## src/rtl/sc_level_pkg.sv

```systemverilog
// sc_level_pkg: shared FSM state type and encoding for the level controller.
package sc_level_pkg;
  localparam logic ST_IDLE = 1'b0;
  localparam logic ST_HOLD = 1'b1;
  typedef enum logic {IDLE = ST_IDLE, HOLD = ST_HOLD} state_t;
endpackage

```

## src/rtl/sc_level_controller_edge.sv

```systemverilog
// sc_edge_fall_detect: registered falling-edge detector, previous sample resets to 1 (idle-high button).
module sc_edge_fall_detect (
  input  logic clk,
  input  logic rst,
  input  logic i_d,
  output logic o_fall
);
  logic r_prev;
  always_ff @(posedge clk) r_prev <= rst ? 1'b1 : i_d;
  assign o_fall = r_prev & ~i_d;
endmodule

```

## src/rtl/sc_level_controller.sv

```systemverilog
// sc_level_controller: edge-triggered level up/down with clamp or wrap and a settle window.
// Optional down request path is built only when SC_LEVEL_CTRL_DOWN_EN is defined.
module sc_level_controller
  import sc_level_pkg::*;
#(
  parameter int LEVEL_WIDTH = 4,
  parameter int LEVEL_MAX   = 9,
  parameter int LEVEL_INIT  = 0,
  parameter int WRAP_MODE   = 0,
  parameter int HOLD_CYCLES = 4
) (
  input  logic                   SC_LevelCtrl_CLOCK_50,
  input  logic                   SC_LevelCtrl_RESET_InHigh,
  input  logic                   SC_LevelCtrl_clear_InLow,
  input  logic                   SC_LevelCtrl_load_InLow,
  input  logic [LEVEL_WIDTH-1:0] SC_LevelCtrl_data_InBUS,
  input  logic                   SC_LevelCtrl_up_InLow,
`ifdef SC_LEVEL_CTRL_DOWN_EN
  input  logic                   SC_LevelCtrl_down_InLow,
`endif
  output logic [LEVEL_WIDTH-1:0] SC_LevelCtrl_level_OutBUS,
  output logic                   SC_LevelCtrl_changed_Out,
  output logic                   SC_LevelCtrl_busy_Out,
  output logic                   SC_LevelCtrl_max_Out
);
  localparam int CW = $clog2(HOLD_CYCLES) + 1;
  localparam logic [LEVEL_WIDTH:0]   L_MAX_X = (LEVEL_WIDTH+1)'(LEVEL_MAX);
  localparam logic [LEVEL_WIDTH-1:0] L_MAX   = LEVEL_WIDTH'(LEVEL_MAX);
  localparam logic [LEVEL_WIDTH-1:0] L_INIT  = LEVEL_WIDTH'(LEVEL_INIT);
  localparam logic [CW-1:0]          L_HOLD  = CW'(HOLD_CYCLES - 1);
  state_t r_state, w_state_nx;
  logic [LEVEL_WIDTH-1:0] r_level, w_level_nx, w_load_val, w_up_val, w_dn_val;
  logic [LEVEL_WIDTH:0] w_inc;
  logic [CW-1:0] r_cnt, w_cnt_nx;
  logic r_changed, w_changed_nx, w_up_req, w_dn_req, w_up_ok, w_dn_ok, w_up_go, w_dn_go;
  sc_edge_fall_detect u_up (
    .clk(SC_LevelCtrl_CLOCK_50), .rst(SC_LevelCtrl_RESET_InHigh),
    .i_d(SC_LevelCtrl_up_InLow), .o_fall(w_up_req)
  );
`ifdef SC_LEVEL_CTRL_DOWN_EN
  sc_edge_fall_detect u_dn (
    .clk(SC_LevelCtrl_CLOCK_50), .rst(SC_LevelCtrl_RESET_InHigh),
    .i_d(SC_LevelCtrl_down_InLow), .o_fall(w_dn_req)
  );
  assign w_dn_ok  = WRAP_MODE != 0 || r_level != '0;
  assign w_dn_val = r_level == '0 ? L_MAX : r_level - 1'b1;
`else
  assign w_dn_req = 1'b0;
  assign w_dn_ok  = 1'b0;
  assign w_dn_val = r_level;
`endif
  // Widened increment so LEVEL_MAX = 2^LEVEL_WIDTH-1 cannot silently overflow
  assign w_inc      = {1'b0, r_level} + 1'b1;
  assign w_up_ok    = WRAP_MODE != 0 || w_inc <= L_MAX_X;
  assign w_up_val   = w_inc > L_MAX_X ? '0 : w_inc[LEVEL_WIDTH-1:0];
  assign w_load_val = {1'b0, SC_LevelCtrl_data_InBUS} > L_MAX_X ? L_MAX : SC_LevelCtrl_data_InBUS;
  assign w_up_go    = w_up_req & ~w_dn_req & w_up_ok;
  assign w_dn_go    = w_dn_req & ~w_up_req & w_dn_ok;
  always_comb begin
    w_state_nx   = r_state;
    w_level_nx   = r_level;
    w_cnt_nx     = r_cnt;
    w_changed_nx = 1'b0;
    if (!SC_LevelCtrl_clear_InLow || !SC_LevelCtrl_load_InLow) begin
      w_level_nx = !SC_LevelCtrl_clear_InLow ? L_INIT : w_load_val;
      w_state_nx = IDLE;
      w_cnt_nx   = '0;
    end else if (r_state == HOLD) begin
      w_state_nx = r_cnt == '0 ? IDLE : HOLD;
      w_cnt_nx   = r_cnt == '0 ? '0 : r_cnt - 1'b1;
    end else if (w_up_go || w_dn_go) begin
      w_level_nx   = w_up_go ? w_up_val : w_dn_val;
      w_changed_nx = 1'b1;
      w_state_nx   = HOLD;
      w_cnt_nx     = L_HOLD;
    end
  end
  always_ff @(posedge SC_LevelCtrl_CLOCK_50) begin
    if (SC_LevelCtrl_RESET_InHigh) begin
      r_state   <= IDLE;
      r_level   <= L_INIT;
      r_cnt     <= '0;
      r_changed <= 1'b0;
    end else begin
      r_state   <= w_state_nx;
      r_level   <= w_level_nx;
      r_cnt     <= w_cnt_nx;
      r_changed <= w_changed_nx;
    end
  end
  assign SC_LevelCtrl_level_OutBUS = r_level;
  assign SC_LevelCtrl_changed_Out  = r_changed;
  assign SC_LevelCtrl_busy_Out     = r_state == HOLD;
  assign SC_LevelCtrl_max_Out      = r_level == L_MAX;
endmodule

```

## config.mk

```make
export PLATFORM = ihp-sg13g2
export DESIGN_NAME = sc_level_controller
export DESIGN_NICKNAME = d
export VERILOG_FILES = /design/src/rtl/sc_level_pkg.sv /design/src/rtl/sc_level_controller_edge.sv /design/src/rtl/sc_level_controller.sv
export SDC_FILE = /design/constraint.sdc
export NUM_CORES = 1
export LEC_CHECK = 0
export BUFFER_PORTS_ARGS = -buffer_cell sg13g2_buf_4
export CORE_AREA = 20 20 83 86
export DETAILED_ROUTE_END_ITERATION = 16
export DIE_AREA = 0 0 103 106
export GPL_TIMING_DRIVEN = 0
export SYNTH_ARGS = -nofsm -noshare
export SYNTH_HDL_FRONTEND = slang
export SYNTH_HIERARCHICAL = 1
export SYNTH_SLANG_ARGS = --single-unit
```

## constraint.sdc

```tcl
create_clock -name SC_LevelCtrl_CLOCK_50 -period 1 [get_ports SC_LevelCtrl_CLOCK_50]
set_input_delay 0.2 -clock SC_LevelCtrl_CLOCK_50 [delete_from_list [all_inputs] [get_ports SC_LevelCtrl_CLOCK_50]]
set_output_delay 0.2 -clock SC_LevelCtrl_CLOCK_50 [all_outputs]
set_load 0.005 [all_outputs]
```

==> run_results.csv, run 1 <==
group,metric,value,unit
layout,seq_area,494,um^2
synthesis,synth_area_leader_cell,"dfrbpq_1",
sta,hold_ws,174,ps
worst_setup_path,ff2ff_path_depth,5,
place,dp_hpwl,1540,um
global_routing,grt-ovfl-total,0,
sta,fmax,1.07,GHz
layout,multiInputGateArea,503,um^2
clock_network,clk_pin_slew,60,ps
global_routing,grt_pass1_wl,2920,um
synthesis,yosys.area_share.simple,27.2,%
detailed_routing,viasPerCell,5.14,
worst_setup_path,critPathArrivalTime,730,ps
synthesis,synth_xor_area_share,2.83,%
place,portBuffers,15,
run_status,status,"finished clean",
layout,area_growth,33.0,%
worst_setup_path,critPathMaxFanout,7,
worst_setup_path,endpoint_kind,"primary output",
synthesis,syn_area,1030,um^2
worst_setup_path,worstReg2RegEnd,"SC_LevelCtrl_level_OutBUS[2]",
synthesis,ys_warn_count,4,
sta,skew,1.85,ps
synthesis,avgSynthCellArea,14.9,um^2
synthesis,synth_comb_area_leader,"simple AND/OR/NAND/NOR gates",
synthesis,yosysSeqAreaShare,47.7,%
pwr,power.total,798,uW
sta,drv_fanout,0,
sta,setup_violations,0,
pwr,p_clk_share,17.3,%
sta,worst_slack,69.5,ps
synthesis,ys_ff_latch,10,
detailed_routing,ant_nets,0,
worst_setup_path,startpoint_type,"flop",
detailed_routing,wl_per_cell,19.6,um
worst_setup_path,startpoint,"SC_LevelCtrl_level_OutBUS[0]",
clock_network,cts.path.max_buffers,2,
min_path,hold_class,"in -> reg",
synthesis,netlist.area_leader.share,47.7,%
detailed_routing,wl_metal2,1020,um
floorplanning,io_pins,16,
job,drv_cap,0,
worst_setup_path,worst-path-stages,3,
global_routing,grt_max_degree,9,
worst_setup_path,critPathKind,"reg -> out",
worst_setup_path,worst-r2r-setup-slack,80,ps
sta,worst_pin_slew,231,ps
sta,slew_headroom,90.8,%
clock_network,h-tree-depth,1,
detailed_routing,wl_metal4,0,um
floorplanning,die_area,10900,um^2
layout,final_common_cell,"buf_4",
pwr,switching_share,16.8,%
global_routing,grt_pass1_vias,519,
pwr,switchingPower,134,uW
floorplanning,well_tap_count,0,
pwr,intPower,663,uW
worst_setup_path,cpLargestDelayFamily,"flip-flops",
worst_setup_path,cp.buffers_inverters,2,
detailed_routing,route.detailed.drc,0,
detailed_routing,wirelength,1900,um
sta,fin_crit_sh,93.1,%
place,place_congestion,0.514,
sta,slew_viol_final,0,
detailed_routing,drtPass1Iterations,3,
layout,layout.cells.non_filler,97,
synthesis,synthMuxAreaShare,0,%
floorplanning,core,3770,um^2
worst_setup_path,critical_path_required,800,ps
floorplanning,fp.dieH,106,um
clock_network,cts_made_buffers,3,
place,placed_cells,92,
global_routing,antenna_found_initial,0,
floorplanning,start_util,27.2,%
pwr,pwr-share-comb,11.6,%
sta,hold_viol,0,
detailed_routing,dr_wl_metal3,875,um
layout,fill_cells,259,
clock_network,clkSinkCount,10,
worst_setup_path,worstSetupEndpoint,"SC_LevelCtrl_max_Out",
layout,most-common-layout-cells,"15 x buf_4, 10 x tiehi, 8 x dfrbpq_1",
layout,drive_gt1_share,25.8,%
pwr,ir_worst_vdd,0.00237,V
worst_setup_path,worst_path_max_delay_cell,"dfrbpq_2",
synthesis,synth_cell_types,21,
floorplanning,rows,16,
sta,fin_crit,931,ps
worst_setup_path,r2r-start,"u_up/r_prev",
pwr,powerDensity,584,nW/um^2
global_routing,grt_usage,2.55,%
worst_setup_path,worst_path_largest_cell_delay,240,ps
floorplanning,die-width,103,um
clock_network,cts_tree,"done",
sta,rsz0062_at_grt,"false",
layout,diodes,0,
place,place_ws,-2.83,ps
layout,nets,108,
clock_network,postCtsHoldBufs,0,
detailed_routing,drt-initial-drc-count,19,
worst_setup_path,cp_cell_sequence,"inv_1 > nor4_2 > buf_4",
synthesis,synth_area_leaders,"dfrbpq_1 48%, a21oi_1 6.2%, nor2_1 4.9%, a221oi_1 4.2%, nand2_1 4.2%",
synthesis,netlist_instances,69,
pwr,p_leak,0.155,uW
clock_network,cts.root.buffer_cell,"buf_2",
synthesis,synth_compound_area_share,17.1,%
clock_network,clk_latency,160,ps
pwr,seqPwrFrac,71.0,%
detailed_routing,via_count,499,
[layer usage]
layer | up-vias | share of wire (%) | track usage (%)
Metal1 | 289 | - | -
Metal2 | 210 | 54 | 6.02
Metal3 | 0 | 46 | 4.41
Metal4 | 0 | 0 | 0
Metal5 | - | 0 | 0
[per-stage QoR]
stage	cell area, um^2	setup TNS [ps]	utilization (%)
3_5_place_dp	1300	-2.83	34.5
5_1_grt	1370	0	36.2
4_1_cts	1330	0	35.3
2_1_floorplan	1090	0	-
6_report	1370	0	36.2
3_3_place_gp	1300	0	34.5
[synthesized netlist by cell type]
cell,n
dfrbpq_1,10
a21oi_1,7
inv_1,7
nor2_1,7
nand2_1,6
and2_1,4
o21ai_1,4
a221oi_1,3
a22oi_1,3
nor3_1,3
or2_1,3
nand2b_1,2
tiehi,2
and3_1,1
and4_1,1
nor2b_1,1
nor2b_2,1
nor3_2,1
nor4_1,1
xnor2_1,1
xor2_1,1
[area by class of cell]
| class | count | share of cell area (%) |
|---|---|---|
| inverters | 7 | 2.79 |
| multi-input cells | 50 | 36.8 |
| flip-flops and latches | 10 | 36.1 |
| tie cells | 10 | 5.31 |
| clock buffers | 3 | 1.99 |
| repair buffers | 17 | 17.0 |
[logic make-up (layout without fill, tap and decap cells)]
group | Yosys count | count (layout)
buffers and inverters | 7 | 27
flip-flops | 10 | 10
other | 2 | 10
AND/OR/NAND/NOR | 31 | 31
XOR/XNOR | 2 | 2
AO/OA/AOI/OAI | 17 | 17
[registers in the layout, summed over array words and instances, names as in the netlist]
name and count:
SC_LevelCtrl_level_OutBUS 4, r_cnt 3, SC_LevelCtrl_changed_Out 1, SC_LevelCtrl_busy_Out 1, u_up/r_prev 1
[power by group through the flow]
| stage | Sequential, uW | Clock, uW | Combinational (uW) |
|---|---|---|---|
| global route | 567 | 161 | 104 |
| floorplan | 571 | 0 | 46.3 |
| CTS | 566 | 146 | 88.8 |
| finish | 567 | 138 | 92.8 |
| global placement | 573 | 0 | 87.5 |
| detailed placement | 573 | 0 | 88.1 |
[worst min path at each step]
stage / startpoint / depth (start not counted) / endpoint / slack (ps)
2_1_floorplan: SC_LevelCtrl_RESET_InHigh / 1 / SC_LevelCtrl_level_OutBUS[1] / 260
3_3_place_gp: r_cnt[2] / 1 / r_cnt[2] / 290
3_5_place_dp: r_cnt[2] / 1 / r_cnt[2] / 290
4_1_cts: SC_LevelCtrl_RESET_InHigh / 2 / SC_LevelCtrl_level_OutBUS[1] / 170
5_1_grt: SC_LevelCtrl_RESET_InHigh / 2 / SC_LevelCtrl_level_OutBUS[2] / 170
6_report: SC_LevelCtrl_RESET_InHigh / 2 / SC_LevelCtrl_level_OutBUS[1] / 170
[what timing repair did]
action,CTS,global route
endpoints found under the setup margin,1,2
gates resized for setup,2,3
setup buffers,0,2
cloned,0,0
Power figures use the tool's default switching activity.
==> run 2: changes to the inputs <==
--- a/config.mk
+++ b/config.mk
@@ -10,6 +10,8 @@
 export DETAILED_ROUTE_END_ITERATION = 16
 export DIE_AREA = 0 0 103 106
 export GPL_TIMING_DRIVEN = 0
+export MAX_ROUTING_LAYER = Metal4
+export SETUP_SLACK_MARGIN = 0.1
 export SYNTH_ARGS = -nofsm -noshare
 export SYNTH_HDL_FRONTEND = slang
 export SYNTH_HIERARCHICAL = 1
==> run 2 against run 1 <==
Register-to-register slack got worse by 40 ps. Sequential share of layout area fell by 2.9 points. Core utilization rose by 3.5 points. Global-route usage rose by 1.5 points. Routed wire length rose by 17%. Via count rose by 16%. Final cell count rose by 13%. Power rose by 2.9%. Clock-buffer cell count did not move. Setup slack got worse by 28 ps. Non-clock buffer count rose by 13. Largest cell class unchanged. Largest power group unchanged. Highest routed layer is now Metal4.
==> run_results.csv, run 2 (synthesis results as in run 1) <==
group,metric,value,unit
detailed_routing,wirelength,2220,um
min_path,hold_class,"in -> reg",
pwr,p_leak,0.149,uW
floorplanning,fp.dieH,106,um
floorplanning,start_util,27.2,%
place,portBuffers,15,
worst_setup_path,endpoint_kind,"flop",
layout,area_growth,45.8,%
floorplanning,well_tap_count,0,
sta,skew,1.58,ps
layout,nets,121,
clock_network,clkSinkCount,10,
worst_setup_path,critPathMaxFanout,3,
detailed_routing,via_count,578,
clock_network,cts_tree,"done",
sta,drv_fanout,0,
global_routing,grt_usage,4.05,%
job,drv_cap,0,
layout,largest_reg_flops,4,
detailed_routing,drt-initial-drc-count,21,
global_routing,grt_pass1_wl,3340,um
sta,slew_viol_final,0,
pwr,ir_worst_vdd,0.00245,V
clock_network,cts.root.buffer_cell,"buf_2",
worst_setup_path,worstSetupEndpoint,"SC_LevelCtrl_level_OutBUS[2]",
clock_network,clk_latency,160,ps
worst_setup_path,critPathKind,"reg -> reg",
pwr,power.total,821,uW
floorplanning,die_area,10900,um^2
clock_network,cts.path.max_buffers,2,
worst_setup_path,r2r-start,"u_up/r_prev",
place,dp_hpwl,1540,um
detailed_routing,wl_per_cell,20.2,um
detailed_routing,ant_nets,0,
global_routing,grt-ovfl-total,0,
floorplanning,io_pins,16,
sta,hold_viol,0,
layout,most-common-layout-cells,"15 x buf_4, 14 x buf_1, 10 x tiehi, 7 x nor2_1",
worst_setup_path,worst-r2r-setup-slack,40,ps
sta,fin_crit,958,ps
place,place_congestion,0.638,
floorplanning,die-width,103,um
clock_network,cts_made_buffers,3,
sta,fmax,1.04,GHz
sta,rsz0062_at_grt,"true",
global_routing,grt_max_degree,9,
worst_setup_path,startpoint_type,"flop",
worst_setup_path,critPathArrivalTime,980,ps
sta,setup_violations,0,
layout,fin_util,39.7,%
worst_setup_path,worstReg2RegEnd,"SC_LevelCtrl_level_OutBUS[2]",
detailed_routing,viasPerCell,5.25,
global_routing,antenna_found_initial,0,
clock_network,clk_pin_slew,60,ps
worst_setup_path,ff2ff_path_depth,7,
worst_setup_path,startpoint,"u_up/r_prev",
place,place_area,1300,um^2
clock_network,h-tree-depth,1,
sta,fin_crit_sh,95.8,%
worst_setup_path,critical_path_required,1030,ps
global_routing,grt_pass1_vias,570,
floorplanning,rows,16,
pwr,powerDensity,548,nW/um^2
layout,final_common_cell,"buf_4",
detailed_routing,drtPass1Iterations,4,
sta,slew_headroom,91.0,%
sta,worst_pin_slew,225,ps
layout,drive_gt1_share,30.9,%
run_status,status,"finished clean",
clock_network,postCtsHoldBufs,0,
detailed_routing,route.detailed.drc,0,
floorplanning,core,3770,um^2
layout,diodes,0,
layout,finish.instance_area,1500,um^2
[run 2: cell types whose count changed in the layout (fill, tap and decap cells not counted), moves of 2 or more]
cell / before / now
buf_1: 2 / 14
inv_1: 7 / 5
nor3_1: 3 / 1
nor3_2: 1 / 3
dfrbpq_1: 8 / 6
dfrbpq_2: 2 / 4
[run 2: power by group]
group          switching (uW)  internal (uW)
combinational            55.7           60.8
clock                    79.3           59.6
sequential               10.3            555
[run 2: routing by layer]
metal	share of wire [%]	wire length, um	vias up	global-route usage, %
Metal1	-	-	316	-
Metal2	56	1240	258	7.36
Metal3	43	964	4	4.58
Metal4	0.63	14	0	0
Metal5	0	0	-	-
[run 2: timing repair]
action,in CTS,in global routing
endpoints found under the setup margin,3,10
setup buffers,8,7
resized for setup,7,7
pin swaps,5,9
endpoints found under the hold margin,0,0
[run 2: worst min-delay path by stage]
stage / from / end / slack [ps] / depth (start not counted)
floorplan: SC_LevelCtrl_RESET_InHigh / SC_LevelCtrl_level_OutBUS[1] / 260 / 1
global placement: r_cnt[2] / r_cnt[2] / 290 / 1
detailed placement: r_cnt[2] / r_cnt[2] / 290 / 1
CTS: SC_LevelCtrl_RESET_InHigh / SC_LevelCtrl_level_OutBUS[1] / 170 / 2
global route: SC_LevelCtrl_RESET_InHigh / SC_LevelCtrl_level_OutBUS[2] / 170 / 2
finish: SC_LevelCtrl_RESET_InHigh / SC_LevelCtrl_level_OutBUS[2] / 170 / 2
[run 2: final cells by class]
cell class,count,area (um^2)
Fill cell,249,2280
Multi-Input combinational cell,50,526
Sequential cell,10,497
Timing Repair Buffer,30,328
Tie cell,10,72.6
Inverter,7,45.4
Clock buffer,3,27.2
[run 2: stage by stage]
| stage | setup TNS (ps) | hold slack (ps) | worst slack (ps) | cells |
|---|---|---|---|---|
| 4_1_cts | 0 | 171 | 72.2 | 103 |
| 6_report | 0 | 175 | 41.8 | 110 |
| 2_1_floorplan | 0 | 256 | 161 | 77 |
| 3_5_place_dp | -2.83 | 294 | -2.83 | 92 |
| 5_1_grt | -48.3 | 166 | -23.0 | 110 |
| 3_3_place_gp | 0 | 288 | 15.0 | 92 |
[run 2: worst max-delay path, cell delays in order (launching register included)]
cell and delay [ps]:
dfrbpq_1 180, nor2b_2 80, nor2b_2 90, buf_2 100
a21oi_2 90, buf_1 90, a22oi_1 70, a221oi_1 130
==> run 3: changes to the inputs <==
--- a/config.mk
+++ b/config.mk
@@ -11,6 +11,7 @@
 export DIE_AREA = 0 0 103 106
 export GPL_TIMING_DRIVEN = 0
 export MAX_ROUTING_LAYER = Metal4
+export RECOVER_POWER = 50
 export SETUP_SLACK_MARGIN = 0.1
 export SYNTH_ARGS = -nofsm -noshare
 export SYNTH_HDL_FRONTEND = slang
==> run 3 against run 2 <==
Clock-buffer cell count unchanged. Combinational power hardly changed. Routed wire length increased by 0.27%. Register-to-register slack about the same. Power shrank 0.16%. Setup slack unchanged. Sequential share of layout area increased by 0.16 points. First-iteration DRC count rose by 29%. Worst hold slack improved by 34 ps. Core utilization down 0.19 points. Critical path type unchanged. Largest cell class unchanged. Largest power group unchanged.
==> run_results.csv, run 3 (synthesis results as in run 1) <==
group,metric,value,unit
worst_setup_path,critPathKind,"reg -> reg",
detailed_routing,route.detailed.drc,0,
place,place_congestion,0.638,
run_status,status,"finished clean",
floorplanning,fp.dieH,106,um
pwr,switching_share,17.7,%
sta,fin_tns_setup,0,ps
layout,most-common-layout-cells,"15 x buf_1, 13 x buf_4, 10 x tiehi, 7 x nor2_1",
layout,drive_gt1_share,29.1,%
detailed_routing,drt-initial-drc-count,27,
clock_network,cts_tree,"done",
worst_setup_path,critPathArrivalTime,980,ps
job,drv_cap,0,
sta,fmax,1.04,GHz
pwr,switchingPower,145,uW
floorplanning,well_tap_count,0,
sta,setup_violations,0,
layout,largest_reg_flops,4,
sta,fin_crit,958,ps
clock_network,h-tree-depth,1,
detailed_routing,wl_per_cell,20.2,um
sta,drv_fanout,0,
floorplanning,core,3770,um^2
sta,slew_viol_final,0,
clock_network,clk_latency,160,ps
floorplanning,start_util,27.2,%
detailed_routing,drtPass1Iterations,4,
worst_setup_path,critical_path_required,1030,ps
sta,fin_crit_sh,95.8,%
floorplanning,io_pins,16,
sta,hold_viol,0,
layout,final_common_cell,"buf_1",
global_routing,antenna_found_initial,0,
pwr,ir_worst_vdd,0.00245,V
pwr,intPower,674,uW
clock_network,clk_pin_slew,60,ps
detailed_routing,viasPerCell,5.29,
sta,slew_headroom,91.0,%
detailed_routing,via_count,582,
pwr,seqPwrFrac,69.0,%
global_routing,grt-ovfl-total,0,
layout,nets,121,
place,place_ws,-2.83,ps
sta,rsz0062_at_grt,"true",
sta,worst_pin_slew,225,ps
floorplanning,die-width,103,um
global_routing,grt_pass1_wl,3340,um
worst_setup_path,startpoint_type,"flop",
sta,worst_slack,41.8,ps
worst_setup_path,critPathMaxFanout,3,
pwr,powerDensity,550,nW/um^2
clock_network,clkSinkCount,10,
floorplanning,die_area,10900,um^2
sta,skew,1.39,ps
sta,hold_ws,208,ps
global_routing,grt_usage,4.05,%
worst_setup_path,endpoint_kind,"flop",
place,dp_hpwl,1540,um
pwr,pwr-share-comb,14.0,%
global_routing,grt_pass1_vias,570,
detailed_routing,ant_nets,0,
pwr,p_clk_share,17.0,%
layout,area_growth,45.1,%
pwr,power.total,819,uW
global_routing,grt_max_degree,9,
clock_network,cts_made_buffers,3,
layout,diodes,0,
floorplanning,rows,16,
place,portBuffers,15,
min_path,hold_class,"in -> reg",
detailed_routing,wirelength,2220,um
pwr,p_leak,0.149,uW
clock_network,cts.path.max_buffers,2,
clock_network,cts.root.buffer_cell,"buf_2",
run 3: cell types whose count changed in the layout (fill, tap and decap cells not counted), sizes merged:
cell,delta
buf,-1
dlygate4sd2,+1
run 3: worst paths after layout:
kind,startpoint,to,slack (ps),cells past startpoint
worst min-delay path,SC_LevelCtrl_RESET_InHigh,SC_LevelCtrl_level_OutBUS[2],210,2
worst max register to register,u_up/r_prev,SC_LevelCtrl_level_OutBUS[2],40,7
worst max-delay path,u_up/r_prev,SC_LevelCtrl_level_OutBUS[2],40,7
worst min register to register,r_cnt[2],r_cnt[2],310,1
run 3: metal layers:
metal   global-route usage [%]  wire length, um  up-vias
Metal5                       -                0        -
Metal4                       0               14        0
Metal3                    4.58              971        4
Metal2                    7.36             1240      262
Metal1                       -                -      316
run 3: stage by stage:
step                      area, um^2  instances  util (%)
after floorplan                 1090         77         -
after CTS                       1420        103      37.7
after detailed placement        1300         92      34.5
final                           1490        110      39.5
after global routing            1490        110      39.5
after global placement          1300         92      34.5
run 3: area by class of cell:
cell class | instances | area (um^2)
clock buffer | 3 | 27.2
inverter | 7 | 45.4
sequential | 10 | 497
timing repair buffer | 30 | 321
multi-input combinational | 50 | 526
fill | 250 | 2280
tie | 10 | 72.6
run 3: power by group through the flow:
stage	Combinational, uW	Clock [uW]	Sequential, uW
2_1_floorplan	46.3	0	571
3_3_place_gp	87.5	0	573
3_5_place_dp	88.1	0	573
4_1_cts	103	146	565
5_1_grt	127	161	565
6_report	115	139	565
run 3: worst max-delay path, stage by stage (launching register included):
cell and delay [ps]:
dfrbpq_1 180, nor2b_2 80, nor2b_2 90, buf_2 100, a21oi_2 90, buf_1 90, a22oi_1 70, a221oi_1 130
run 3: timing repair:
item                       4_1_cts  5_1_grt
gates resized for setup          7        7
pin swaps                        5        9
setup buffers                    8        7
setup endpoints to repair        3       10
hold buffers                     0        0
